## config.mk

```make
export PLATFORM = ihp-sg13g2
export DESIGN_NAME = rule110_sequencer
export DESIGN_NICKNAME = d
export VERILOG_FILES = /design/src/rtl/rule110_sequencer.sv
export SDC_FILE = /design/constraint.sdc
export NUM_CORES = 1
export LEC_CHECK = 0
export ABC_AREA = 1
export CAP_MARGIN = 20
export CORE_MARGIN = 18
export CORE_UTILIZATION = 60
export CTS_CLUSTER_DIAMETER = 60
export DETAILED_ROUTE_END_ITERATION = 6
export DONT_BUFFER_PORTS = 1
export HOLD_SLACK_MARGIN = 0.15
export PLACE_DENSITY = 0.84
export SKIP_LAST_GASP = 1
export SYNTH_ARGS = -nofsm -noshare
export SYNTH_HDL_FRONTEND = slang
export SYNTH_SLANG_ARGS = --single-unit
```

## constraint.sdc

```tcl
create_clock -name clk -period 7.25 [get_ports clk]
set_clock_uncertainty 0.15 [all_clocks]
set_input_delay 0.725 -clock clk [delete_from_list [all_inputs] [get_ports clk]]
set_output_delay 0.725 -clock clk [all_outputs]
set_load 0.03 [all_outputs]
```

## src/rtl/rule110_sequencer.sv

```systemverilog
// rule110_sequencer
//   Command-driven controller for a rule-110 cell array. It loads a seed from a
//   byte stream, steps the external cell datapath at a divided rate, and streams
//   a snapshot of the array back out as bytes.
//
// Handshakes: every stream (cmd, seed, rd) transfers exactly one item on a
//   rising clk edge where valid & ready are both high. A producer holds valid
//   and its payload stable until that edge. Ready may be high without valid.
//
// Ports
//   clk, reset              clock; asynchronous active-high reset
//   cmd_valid/ready/op/arg  command stream (00 LOAD, 01 RUN, 10 READ, 11 STOP)
//   rate                    step period minus one, sampled at divider reload
//   seed_valid/ready/data   seed byte stream, least-significant byte first
//   ca_load, ca_seed        one-cycle load pulse and registered seed value
//   ca_step                 one-cycle pulse: datapath advances one generation
//   ca_state                current cell state from the datapath
//   rd_valid/ready/data     readout byte stream, least-significant byte first
//   rd_last                 high with the final readout byte
//   busy, done              not idle; one-cycle end-of-run pulse
//   gen_count               generations stepped since the last ca_load
//   state_dbg               current FSM state (IDLE=0, LOAD=1, RUN=2, READ=3)
module rule110_sequencer #(
  parameter int NUM_CELLS = 32,
  parameter int GEN_W     = 16,
  parameter int DIV_W     = 8
) (
  input  logic                 clk,
  input  logic                 reset,
  input  logic                 cmd_valid,
  output logic                 cmd_ready,
  input  logic [1:0]           cmd_op,
  input  logic [GEN_W-1:0]     cmd_arg,
  input  logic [DIV_W-1:0]     rate,
  input  logic                 seed_valid,
  output logic                 seed_ready,
  input  logic [7:0]           seed_data,
  output logic                 ca_load,
  output logic [NUM_CELLS-1:0] ca_seed,
  output logic                 ca_step,
  input  logic [NUM_CELLS-1:0] ca_state,
  output logic                 rd_valid,
  input  logic                 rd_ready,
  output logic [7:0]           rd_data,
  output logic                 rd_last,
  output logic                 busy,
  output logic                 done,
  output logic [GEN_W-1:0]     gen_count,
  output logic [1:0]           state_dbg
);

  localparam int NBYTES = NUM_CELLS / 8;
  localparam int BC_W   = (NBYTES > 1) ? $clog2(NBYTES) : 1;

  localparam logic [1:0] OP_LOAD = 2'b00;
  localparam logic [1:0] OP_RUN  = 2'b01;
  localparam logic [1:0] OP_READ = 2'b10;
  localparam logic [1:0] OP_STOP = 2'b11;

  typedef enum logic [1:0] {
    ST_IDLE = 2'd0,
    ST_LOAD = 2'd1,
    ST_RUN  = 2'd2,
    ST_READ = 2'd3
  } state_t;

  state_t                 state;
  logic [BC_W-1:0]        byte_cnt;
  logic [BC_W-1:0]        rd_cnt;
  logic [NUM_CELLS-1:0]   rd_sr;      // bytes not yet presented on rd_data
  logic [DIV_W-1:0]       div_cnt;
  logic [GEN_W-1:0]       remaining;
  logic                   free_run;
  logic                   finishing;  // final step issued; end the run next edge
  logic                   seed_fire;
  logic [NUM_CELLS-1:0]   seed_next;  // seed register value including this byte

  assign cmd_ready  = (state == ST_IDLE) || (state == ST_RUN);
  assign seed_ready = (state == ST_LOAD);
  assign seed_fire  = seed_ready && seed_valid;
  assign state_dbg  = state;

  // Seed bytes enter at the top and move down, so byte 0 ends at [7:0]. Only
  // the bytes already received are stored; the incoming one completes the word.
  generate
    if (NUM_CELLS > 8) begin : g_seed_sr
      logic [NUM_CELLS-9:0] seed_sr;
      assign seed_next = {seed_data, seed_sr};
      always_ff @(posedge clk or posedge reset) begin
        if (reset) begin
          seed_sr <= '0;
        end else if (seed_fire) begin
          seed_sr <= seed_next[NUM_CELLS-1:8];
        end
      end
    end else begin : g_seed_byte
      assign seed_next = seed_data;
    end
  endgenerate

  always_ff @(posedge clk or posedge reset) begin
    if (reset) begin
      state     <= ST_IDLE;
      busy      <= 1'b0;
      done      <= 1'b0;
      ca_load   <= 1'b0;
      ca_seed   <= '0;
      ca_step   <= 1'b0;
      gen_count <= '0;
      rd_valid  <= 1'b0;
      rd_data   <= '0;
      rd_last   <= 1'b0;
      rd_sr     <= '0;
      rd_cnt    <= '0;
      byte_cnt  <= '0;
      div_cnt   <= '0;
      remaining <= '0;
      free_run  <= 1'b0;
      finishing <= 1'b0;
    end else begin
      ca_load <= 1'b0;
      ca_step <= 1'b0;
      done    <= 1'b0;

      case (state)
        ST_IDLE: begin
          if (cmd_valid) begin
            case (cmd_op)
              OP_LOAD: begin
                state    <= ST_LOAD;
                busy     <= 1'b1;
                byte_cnt <= '0;
              end
              OP_RUN: begin
                state     <= ST_RUN;
                busy      <= 1'b1;
                free_run  <= (cmd_arg == '0);
                finishing <= 1'b0;
                // The handshake edge counts as the first divider tick, so the
                // first step appears rate+1 cycles after the handshake cycle.
                if (rate == '0) begin
                  ca_step   <= 1'b1;
                  gen_count <= gen_count + GEN_W'(1);
                  div_cnt   <= '0;
                  remaining <= cmd_arg - GEN_W'(1);
                  finishing <= (cmd_arg == GEN_W'(1));
                end else begin
                  div_cnt   <= rate - DIV_W'(1);
                  remaining <= cmd_arg;
                end
              end
              OP_READ: begin
                state    <= ST_READ;
                busy     <= 1'b1;
                rd_valid <= 1'b1;
                rd_data  <= ca_state[7:0];
                rd_sr    <= ca_state >> 8;
                rd_cnt   <= '0;
                rd_last  <= (NBYTES == 1);
              end
              default: ;  // STOP while idle does nothing
            endcase
          end
        end

        ST_LOAD: begin
          if (seed_valid) begin
            if (byte_cnt == BC_W'(NBYTES - 1)) begin
              ca_seed   <= seed_next;
              ca_load   <= 1'b1;
              gen_count <= '0;
              byte_cnt  <= '0;
              state     <= ST_IDLE;
              busy      <= 1'b0;
            end else begin
              byte_cnt <= byte_cnt + BC_W'(1);
            end
          end
        end

        ST_RUN: begin
          // STOP wins over a step due on the same edge; LOAD/READ/RUN are dropped.
          if ((cmd_valid && (cmd_op == OP_STOP)) || finishing) begin
            done      <= 1'b1;
            finishing <= 1'b0;
            state     <= ST_IDLE;
            busy      <= 1'b0;
          end else if (div_cnt == '0) begin
            ca_step   <= 1'b1;
            gen_count <= gen_count + GEN_W'(1);
            div_cnt   <= rate;
            if (!free_run) begin
              remaining <= remaining - GEN_W'(1);
              finishing <= (remaining == GEN_W'(1));
            end
          end else begin
            div_cnt <= div_cnt - DIV_W'(1);
          end
        end

        ST_READ: begin
          if (rd_ready) begin
            if (rd_last) begin
              rd_valid <= 1'b0;
              rd_last  <= 1'b0;
              state    <= ST_IDLE;
              busy     <= 1'b0;
            end else begin
              rd_data <= rd_sr[7:0];
              rd_sr   <= rd_sr >> 8;
              rd_cnt  <= rd_cnt + BC_W'(1);
              rd_last <= (rd_cnt == BC_W'(NBYTES - 2));
            end
          end
        end

        default: begin
          state <= ST_IDLE;
          busy  <= 1'b0;
        end
      endcase
    end
  end

endmodule
```

## Word-level counts from Yosys, hierarchy flattened

Cells that the tools add are included.

- Logic and storage cells: 162
- Output and inout port bits: 66
- Bits in registers: 150
- Input port bits: 71

- Mux-type cells: 83
- Equal/unequal tests: 28
- Add/subtract/negate cells: 7
- Reduce and logical (&&, ||, !) cells: 26

Operators by type and width:

| operator | count |
|---|---|
| 16-bit 2-to-1 mux | 13 |
| 32-bit 2-to-1 mux | 4 |
| 8-bit 2-to-1 mux | 9 |
| 32-bit case mux with 2 select lines | 1 |
| 16-bit case mux with 3 select lines | 1 |
| 16-bit by 1-bit equality test with 1-bit output, second input constant | 2 |
| 16-bit case mux with 2 select lines | 1 |
| 8-bit case mux with 2 select lines | 2 |
| 16-bit by 1-bit subtractor with 16-bit output, second input constant | 2 |
| 1-bit 2-to-1 mux | 29 |
| 2-bit 2-to-1 mux | 14 |
| 16-bit by 1-bit adder with 16-bit output, second input constant | 1 |
| 16-bit zero test | 1 |
| 8-bit zero test | 2 |
| 2-bit inequality test, second input constant | 8 |
| 8-bit by 1-bit subtractor with 8-bit output, second input constant | 2 |
| 5-bit AND reduction | 3 |
| 2-bit by 1-bit inequality test with 1-bit output, second input constant | 7 |
| 7-bit AND reduction | 2 |
| 2-bit equality test, second input constant | 6 |
| 4-bit AND reduction | 3 |
| 1-bit case mux with 2 select lines | 4 |
| 2-bit case mux with 2 select lines | 2 |
| 2-bit case mux with 4 select lines | 1 |
| 16 further kinds | 24 |

## Logic depth before layout (Yosys ltp)

Gate-level depths: netlist of run 1.

- Depth in word-level cells: 5
- Mapped depth: 16
- Gate-level depth less buffers: 15

## Worst setup path before layout of run 1

OpenSTA, ideal clock, no wires.

- Kind: input port to flip-flop
- Start: input rate[1]
- End: register remaining[15]
- Arrival: 1.771 ns
- Library setup time: 0.125 ns
- Setup slack: 5.204 ns
- Required time: 6.975 ns
- Stages on the path: 11
- Path through: nor2_2 > nand4_1 > nor3_2 > inv_2 > nor2_2 > nand2_2 > nor2_2 > nand2_2 > xnor2_1 > o21ai_1 > a21oi_1

- Word-level cells in the longest chain between the ends: 5

Ends and longest elaborated chain:

| what | RTL line | source |
|---|---|---|
| from (decl) | 34 | `input logic [DIV_W-1:0] rate,` |
| 8-bit zero test | 141 | `if (rate == '0) begin` |
| 16-bit 2-to-1 mux | 141 |  |
| 16-bit 2-to-1 mux | 128 | `case (cmd_op)` |
| 16-bit 2-to-1 mux | 127 | `if (cmd_valid) begin` |
| 16-bit case mux with 2 select lines | 125 | `case (state)` |
| to (signal assigned) | 145 | `remaining <= cmd_arg - GEN_W'(1);` |
| to (signal assigned) | 149 | `remaining <= cmd_arg;` |
| to (signal assigned) | 193 | `remaining <= remaining - GEN_W'(1);` |
| to (decl) | 72 | `logic [GEN_W-1:0] remaining;` |

Every way passes these cells. The select of a mux whose other input is x is not followed.
A chain may end at the register's enable or synchronous reset.

## Final worst setup path of run 1

- Start: register state[0] (netlist: state_dbg[0])
- End: register ca_seed[19]

- Word-level cells in the longest chain between the ends: 2

Ends and longest elaborated chain:

| what | RTL line | source |
|---|---|---|
| from (decl) | 67 | `state_t state;` |
| from (signal assigned) | 103 | `state <= ST_IDLE;` |
| from (signal assigned) | 130 | `state <= ST_LOAD;` |
| from (signal assigned) | 135 | `state <= ST_RUN;` |
| 2-bit by 1-bit equality test with 1-bit output | -- |  |
| named net seed_ready | 36 | `output logic seed_ready,` |
| 3-bit AND reduction (no line) | -- |  |
| to (signal assigned) | 169 | `ca_seed <= seed_next;` |
| to (decl) | 39 | `output logic [NUM_CELLS-1:0] ca_seed,` |

The timed path passes the listed nets, and every way through them passes these cells.

==> results of run 1 <==
-- worst max-delay path, cell delays in order, from the launching register on --
cell,delay [ns]
dfrbpq_1,0.35
inv_1,0.25
nor2_1,0.49
nand2_1,0.27
nor2_1,0.29
buf_1,0.24
buf_1,0.18
buf_1,0.15
nor2_1,0.06
a21oi_1,0.06
-- cell families after synthesis --
logic type / after synthesis / synth area share
mux: 10 / 0.01395
xor+xnor: 18 / 0.02009
buf+inv: 171 / 0.08314
flops: 142 / 0.5348
compound gates: 203 / 0.1441
simple gates: 323 / 0.2039
-- through the flow --
step / hold slack, ns / utilization / total power [W]
5_1_grt: 0.1549 / 0.7072 / 0.003466
3_3_place_gp: 0.1218 / 0.6245 / 0.002305
6_report: 0.1487 / 0.7072 / 0.003301
4_1_cts: 0.1505 / 0.7072 / 0.003316
2_1_floorplan: 0.1114 / - / 0.002181
3_5_place_dp: 0.1309 / 0.6245 / 0.002333
-- power by group through the flow --
stage	combinational, W	clock, W	sequential (W)
after floorplan	0.000445	0	0.00174
after global placement	0.000523	0	0.00178
after detailed placement	0.000544	0	0.00179
after CTS	0.000584	0.000950	0.00178
after global routing	0.000671	0.000991	0.00181
final	0.000586	0.000942	0.00177
-- state kept, by name, indices dropped and copies added (netlist names), 2 cells and up --
name and count:
gen_count 16, rd_data 8, g_seed_sr.seed_sr 24, ca_seed 32, remaining 16, byte_cnt 2, rd_cnt 2, rd_sr 24
div_cnt 8, state_dbg 2
-- worst min-delay path by stage --
| stage | from | to | slack (ns) |
|---|---|---|---|
| after global routing | g_seed_sr.seed_sr[11]$_DFFE_PP0P_ | ca_seed[11]$_DFFE_PP0P_ | 0.15 |
| after CTS | g_seed_sr.seed_sr[13]$_DFFE_PP0P_ | g_seed_sr.seed_sr[13]$_DFFE_PP0P_ | 0.15 |
| after floorplan | byte_cnt[1]$_DFFE_PP0P_ | byte_cnt[1]$_DFFE_PP0P_ | 0.11 |
| final | rd_sr[7]$_DFFE_PP0P_ | rd_sr[7]$_DFFE_PP0P_ | 0.15 |
| after global placement | byte_cnt[1]$_DFFE_PP0P_ | byte_cnt[1]$_DFFE_PP0P_ | 0.12 |
| after detailed placement | g_seed_sr.seed_sr[19]$_DFFE_PP0P_ | g_seed_sr.seed_sr[19]$_DFFE_PP0P_ | 0.13 |
-- layer usage --
metal | wire length [µm] | vias up | part of all wire
Metal5 | 0 | - | 0
Metal4 | 708 | 0 | 0.029
Metal3 | 10680 | 159 | 0.44
Metal2 | 13070 | 2729 | 0.53
Metal1 | - | 3124 | -
-- final cells by class --
class,instances,share of cell area
Multi-Input combinational cell,554,0.3331
Sequential cell,142,0.4663
Inverter,132,0.04974
Clock inverter,14,0.005108
Clock buffer,49,0.1008
Timing Repair Buffer,80,0.04500
-- repair_timing --
item,CTS,global route
hold buffers,10,0
hold endpoints to repair,10,0
setup buffers,0,0
-- cells in the final DEF, fill, tap and decap left out, types with 16 or more instances in the layout --
cell / count
xnor2_1: 17
nand2_1: 135
nor2_1: 80
buf_8: 33
buf_16: 16
nor3_1: 19
inv_1: 139
buf_1: 70
o21ai_1: 116
nand3_1: 39
a21oi_1: 78
dfrbpq_1: 142
==> metrics, run 1 <==
Cell variety after synth 31; fin cells about 970; IO Pins between 100 and 150; post-cts gate resize count 0; final estimated routing congestion in global placement 0.5037; Root Driver buf_8; Clock power frac 0.285; Psw 0.0009007 W; grt Metal2 use 0.2548; Final Cycle Share 0.3601; final std cell area, no fill ~0.015 mm²; HPWL Detailed 18,450 µm; number of global-route vias before repair 6,014; global-route Metal3 utilization 0.1531; Global Route Metal4 Usage 0.0001339; CP Capture Point ca_seed[19]$_DFFE_PP0P_; Vias about 6,000; Rows 38; clk sinks around 140; Crit. End Element flop; CTS tree built; area occupied by multi-input gates 0.004970 mm²; post-synthesis sequential area ratio 0.5348; area leader, netlist dfrbpq_1; Int Power 0.002400 W; fmax approximately 380 MHz; Hold Path Class reg2reg; first-pass GRT wire length 38,880 µm; max-slew violations 0; DR DRC count 0; worst reg-to-reg path cell count 9; Seq cells post-synth 142; Setup WS pre-CTS 4.579 ns; peak supply drop around 1.8 mV; clk buf depth 3; initial antenna violation count 0; CP max FO 8; outcome finished with violations; max cap viols 0; pwr dens 221.2 mW/mm²; setup ws final 4.639 ns; Inserted Diodes 0; RSZ-0062 raised after global routing false; DRT Pass-1 Iters 4; max-fanout violation count 1; critical path data arrival time 2.71 ns; gr usage total 0.09908; I/O Buffers 0; Sw Ratio 0.2729; DRT iter0 DRCs 414; Tightest Pin Transition around 0.55 ns; # nets final 1,030; Hold Violations, Final 0; Die Ht 183.2 µm; synth cell count leaders 142 x dfrbpq_1, 135 x nand2_1, 125 x inv_1; Avg Synthesized Cell Area 15.00 µm²; Worst Setup Start Kind flop; worst hold path depth 2; Placed Area 0.01318 mm²; P_leak 492.0 nW; final setup violation count 0; vias per inst 6.192; core area between 0.02 and 0.025 mm²; Initial Utilization 0.6165; Chip Width 183.2 µm; clk slew on worst S/H paths roughly 0.02 ns; Flop pwr share 0.537; Post-Place Cells 898; synthesized net count 938; TNS Setup 0 ns; reg2reg setup slack roughly 4.6 ns; grt ovf 0; largest cells by area after synthesis dfrbpq_1 53%, o21ai_1 8.1%, nand2_1 7.5%; Main synth FF type dfrbpq_1; CP Class reg2reg; worst skew pair latency 0.37 ns; reg2reg end ca_seed[19]$_DFFE_PP0P_; Req. time, crit path approximately 7.4 ns; full die area 0.03358 mm²; GRT busiest layer Metal2; CP startpoint state_dbg[0]$_DFFE_PP0P_; Yosys top cell area share 0.5348; Logic pwr share 0.178; Final min period 2.611 ns; area grow syn2layout 14.70%; RR Startpoint state_dbg[0]$_DFFE_PP0P_; synth warn 1; num tapcells 0; WL final 24,460 µm; Routed wire per std cell between 20 and 30 µm; share of layout cells above drive strength 1 0.08136; Detail Route Antenna Nets 0; synthesized instance count ~870; Num CTS Buffers 49; count leader, synth dfrbpq_1; pin count of the biggest net entering global routing 17; synthesized cell area 0.01301 mm²; sequential cell area 0.006956 mm²; failing checks fanout limit; Layout fillers 939; Rel. slew slack 0.7796; # H-tree levels 5
Power figures use the tool's default switching activity.
==> run 2, diff against run 1 <==
- CORE_UTILIZATION: 60 -> 56
- PLACE_DENSITY: 0.84 -> 0.83
- clock period: 7.25 -> 2.3 ns (I/O delays scaled with it)
==> run 2 against run 1 <==
  * Via count increased by 14%
  * First-iteration DRC count rose by 3.4%
  * Critical endpoint is now div_cnt[4]$_DFFE_PP0P_
  * Count of clock-buffer cells in the layout unchanged
  * The flow still finishes with violations (fanout limit)
  * Largest cell class unchanged
  * Wire length rose by 19%
==> metrics, run 2 (synthesis gave the netlist of run 1 again) <==
CP Class in2reg; Global Route Metal4 Usage 0.002506 (+0.002372); Root Driver buf_8; Layout fillers 922 (-1.8%); core area 0.02301 mm² (+9.0%); failing checks fanout limit; Min Hold Slack 0.1434 ns (-0.005316 ns); clk sinks 142 (unchanged); max cap viols 0 (unchanged); Die Ht 188.4 µm (+2.8%); biggest regs ca_seed: 32 flops, g_seed_sr.seed_sr: 24 flops, rd_sr: 24 flops; grt Metal2 use 0.2982 (+0.04345); slowest CP cell dlygate4sd3_1; number of flip-flops under the largest register name 32 (unchanged); pin count of the biggest net entering global routing 17 (unchanged); reg2reg setup slack 0.10 ns (-4.54 ns); sequential cell area 0.006960 mm² (about the same); Tightest Pin Transition 0.2938 ns (-0.2589 ns); clk slew on worst S/H paths 0.02 ns (about the same); Req. time, crit path 2.39 ns (-4.96 ns); DRT Pass-1 Iters 5 (+1); most frequent cells in the layout 140 x dfrbpq_1, 137 x inv_1, 134 x nand2_1; GRT busiest layer Metal2; Rows 40 (+5.3%); CP most frequent cell dlygate4sd3_1; Crit path buffers/inverters 6 (+2); final setup violation count 0 (unchanged); critical path data arrival time 2.37 ns (-0.34 ns); setup ws final 0.02102 ns (-4.618 ns); max-slew violations 0 (unchanged); pwr dens 640.9 mW/mm² (+190%); full die area 0.03550 mm² (+5.7%); DR DRC count 0 (unchanged); final estimated routing congestion in global placement 0.5223 (+3.7%); Worst Setup Start Kind input port; vias per inst 6.269 (+1.2%); max-fanout violation count 1 (unchanged); # H-tree levels 5 (unchanged); # nets final 1,153 (+12%); initial antenna violation count 0 (unchanged); WL final 29,220 µm (+19%); peak supply drop 25.09 mV (+1300%); clk buf depth 3 (unchanged); Rel. slew slack 0.8828 (+0.1032); grt ovf 0 (unchanged); global-route Metal3 utilization 0.1468 (-0.006308); number of global-route vias before repair 6,427 (+6.9%); fin cells 1,094 (+13%); Final Cycle Share 0.9909; Detail Route Antenna Nets 0 (unchanged); HPWL Detailed 18,900 µm (+2.4%); Crit. End Element flop; Final min period 2.279 ns; Post-Place Cells 910 (+1.3%); IO Pins 137 (unchanged); CP Cell Sequence inv_1 > dlygate4sd3_1 > nand2_1 > inv_1 > nand2_1 > nand2_1 > dlygate4sd3_1 > a21oi_1 > dlygate4sd3_1 > nor3_1 > dlygate4sd3_1 > a21oi_1; Vias 6,858 (+14%); Inserted Diodes 0 (unchanged); share of layout cells above drive strength 1 0.08135 (about the same); Initial Utilization 0.5654 (-0.05115); I/O Buffers 0 (unchanged); Hold Violations, Final 0 (unchanged); outcome finished with violations; Setup WS pre-CTS 0.3104 ns (-4.269 ns); CTS tree built; DRT iter0 DRCs 428 (+3.4%); area grow syn2layout 29.00%; Chip Width 188.4 µm (+2.8%); gr usage total 0.1072 (+0.008146); worst skew pair latency 0.37 ns (about the same); P_leak 545.0 nW (+11%); num tapcells 0 (unchanged); first-pass GRT wire length 44,290 µm (+14%); most common cell after layout, fill and taps aside dfrbpq_1; Hold Path Class reg2reg; fmax 438.8 MHz; Most flops, register ca_seed; Num CTS Buffers 49 (unchanged); area occupied by multi-input gates 0.004981 mm² (+0.22%); Routed wire per std cell 26.71 µm (+6.0%); Crit path max-delay family buffers and inverters; CP max FO 3 (-5); crit-path max cell delay 0.41 ns (-0.08 ns)
-- run 2: cell count changes in the layout (fill, tap and decap cells not counted), sizes merged --
| cell | change |
|---|---|
| buf | +22 |
| dlygate4sd3 | +101 |
-- run 2: path summary, 6_finish.rpt --
kind                                              startpoint                                end  depth (start not counted)
setup / recovery                                     rate[2]             div_cnt[4]$_DFFE_PP0P_                         12
hold / removal             g_seed_sr.seed_sr[20]$_DFFE_PP0P_  g_seed_sr.seed_sr[20]$_DFFE_PP0P_                          2
setup reg to reg                      div_cnt[0]$_DFFE_PP0P_             div_cnt[1]$_DFFE_PP0P_                         13
hold reg to reg            g_seed_sr.seed_sr[20]$_DFFE_PP0P_  g_seed_sr.seed_sr[20]$_DFFE_PP0P_                          2
max in group asynchronous                              reset           gen_count[8]$_DFFE_PP0P_                          5
min in group asynchronous                              reset              rd_cnt[0]$_DFFE_PP0P_                          2
-- run 2: area by class of cell --
cell class | instances | share of cell area
clock inverter | 14 | 0.004542
sequential | 142 | 0.4148
timing repair buffer | 203 | 0.1498
inverter | 132 | 0.04444
clock buffer | 49 | 0.08964
multi-input combinational | 554 | 0.2968
-- run 2: worst reg2reg max path, delay by kind of cell (launching register included) --
| family | cells | stage delay [ns] |
|---|---|---|
| AND/OR/NAND/NOR | 7 | 0.59 |
| flip-flops | 1 | 0.21 |
| AO/OA/AOI/OAI | 3 | 0.27 |
| buffers and inverters | 3 | 0.87 |
-- run 2: report_power, final --
group          internal (W)  switching [W]
Clock               0.00208       0.000906
Sequential          0.00479       0.000820
Combinational      0.000904        0.00126
Total               0.00777        0.00298
-- run 2: per-stage QoR --
stage / TNS [ns] / cell area [µm²] / utilization / power [W]
floorplan: 0 / 13010 / - / 0.006856
global placement: 0 / 13280 / 0.5774 / 0.007287
detailed placement: 0 / 13280 / 0.5774 / 0.007375
CTS: 0 / 16660 / 0.7241 / 0.01064
global route: -0.1464 / 16780 / 0.7293 / 0.01122
finish: 0 / 16780 / 0.7293 / 0.01075
-- run 2: timing repair --
item / in CTS / in global routing
setup buffers: 0 / 10
hold endpoints to repair: 100 / 1
hold buffers: 110 / 1
gates resized for setup: 0 / 5
setup endpoints to repair: 0 / 15
-- run 2: layer usage --
layer	routed length, µm	vias to the layer above	part of all wire
Metal4	2014	2	0.069
Metal5	14	-	0.00048
Metal2	15680	3162	0.54
Metal1	-	3367	-
Metal3	11510	327	0.39
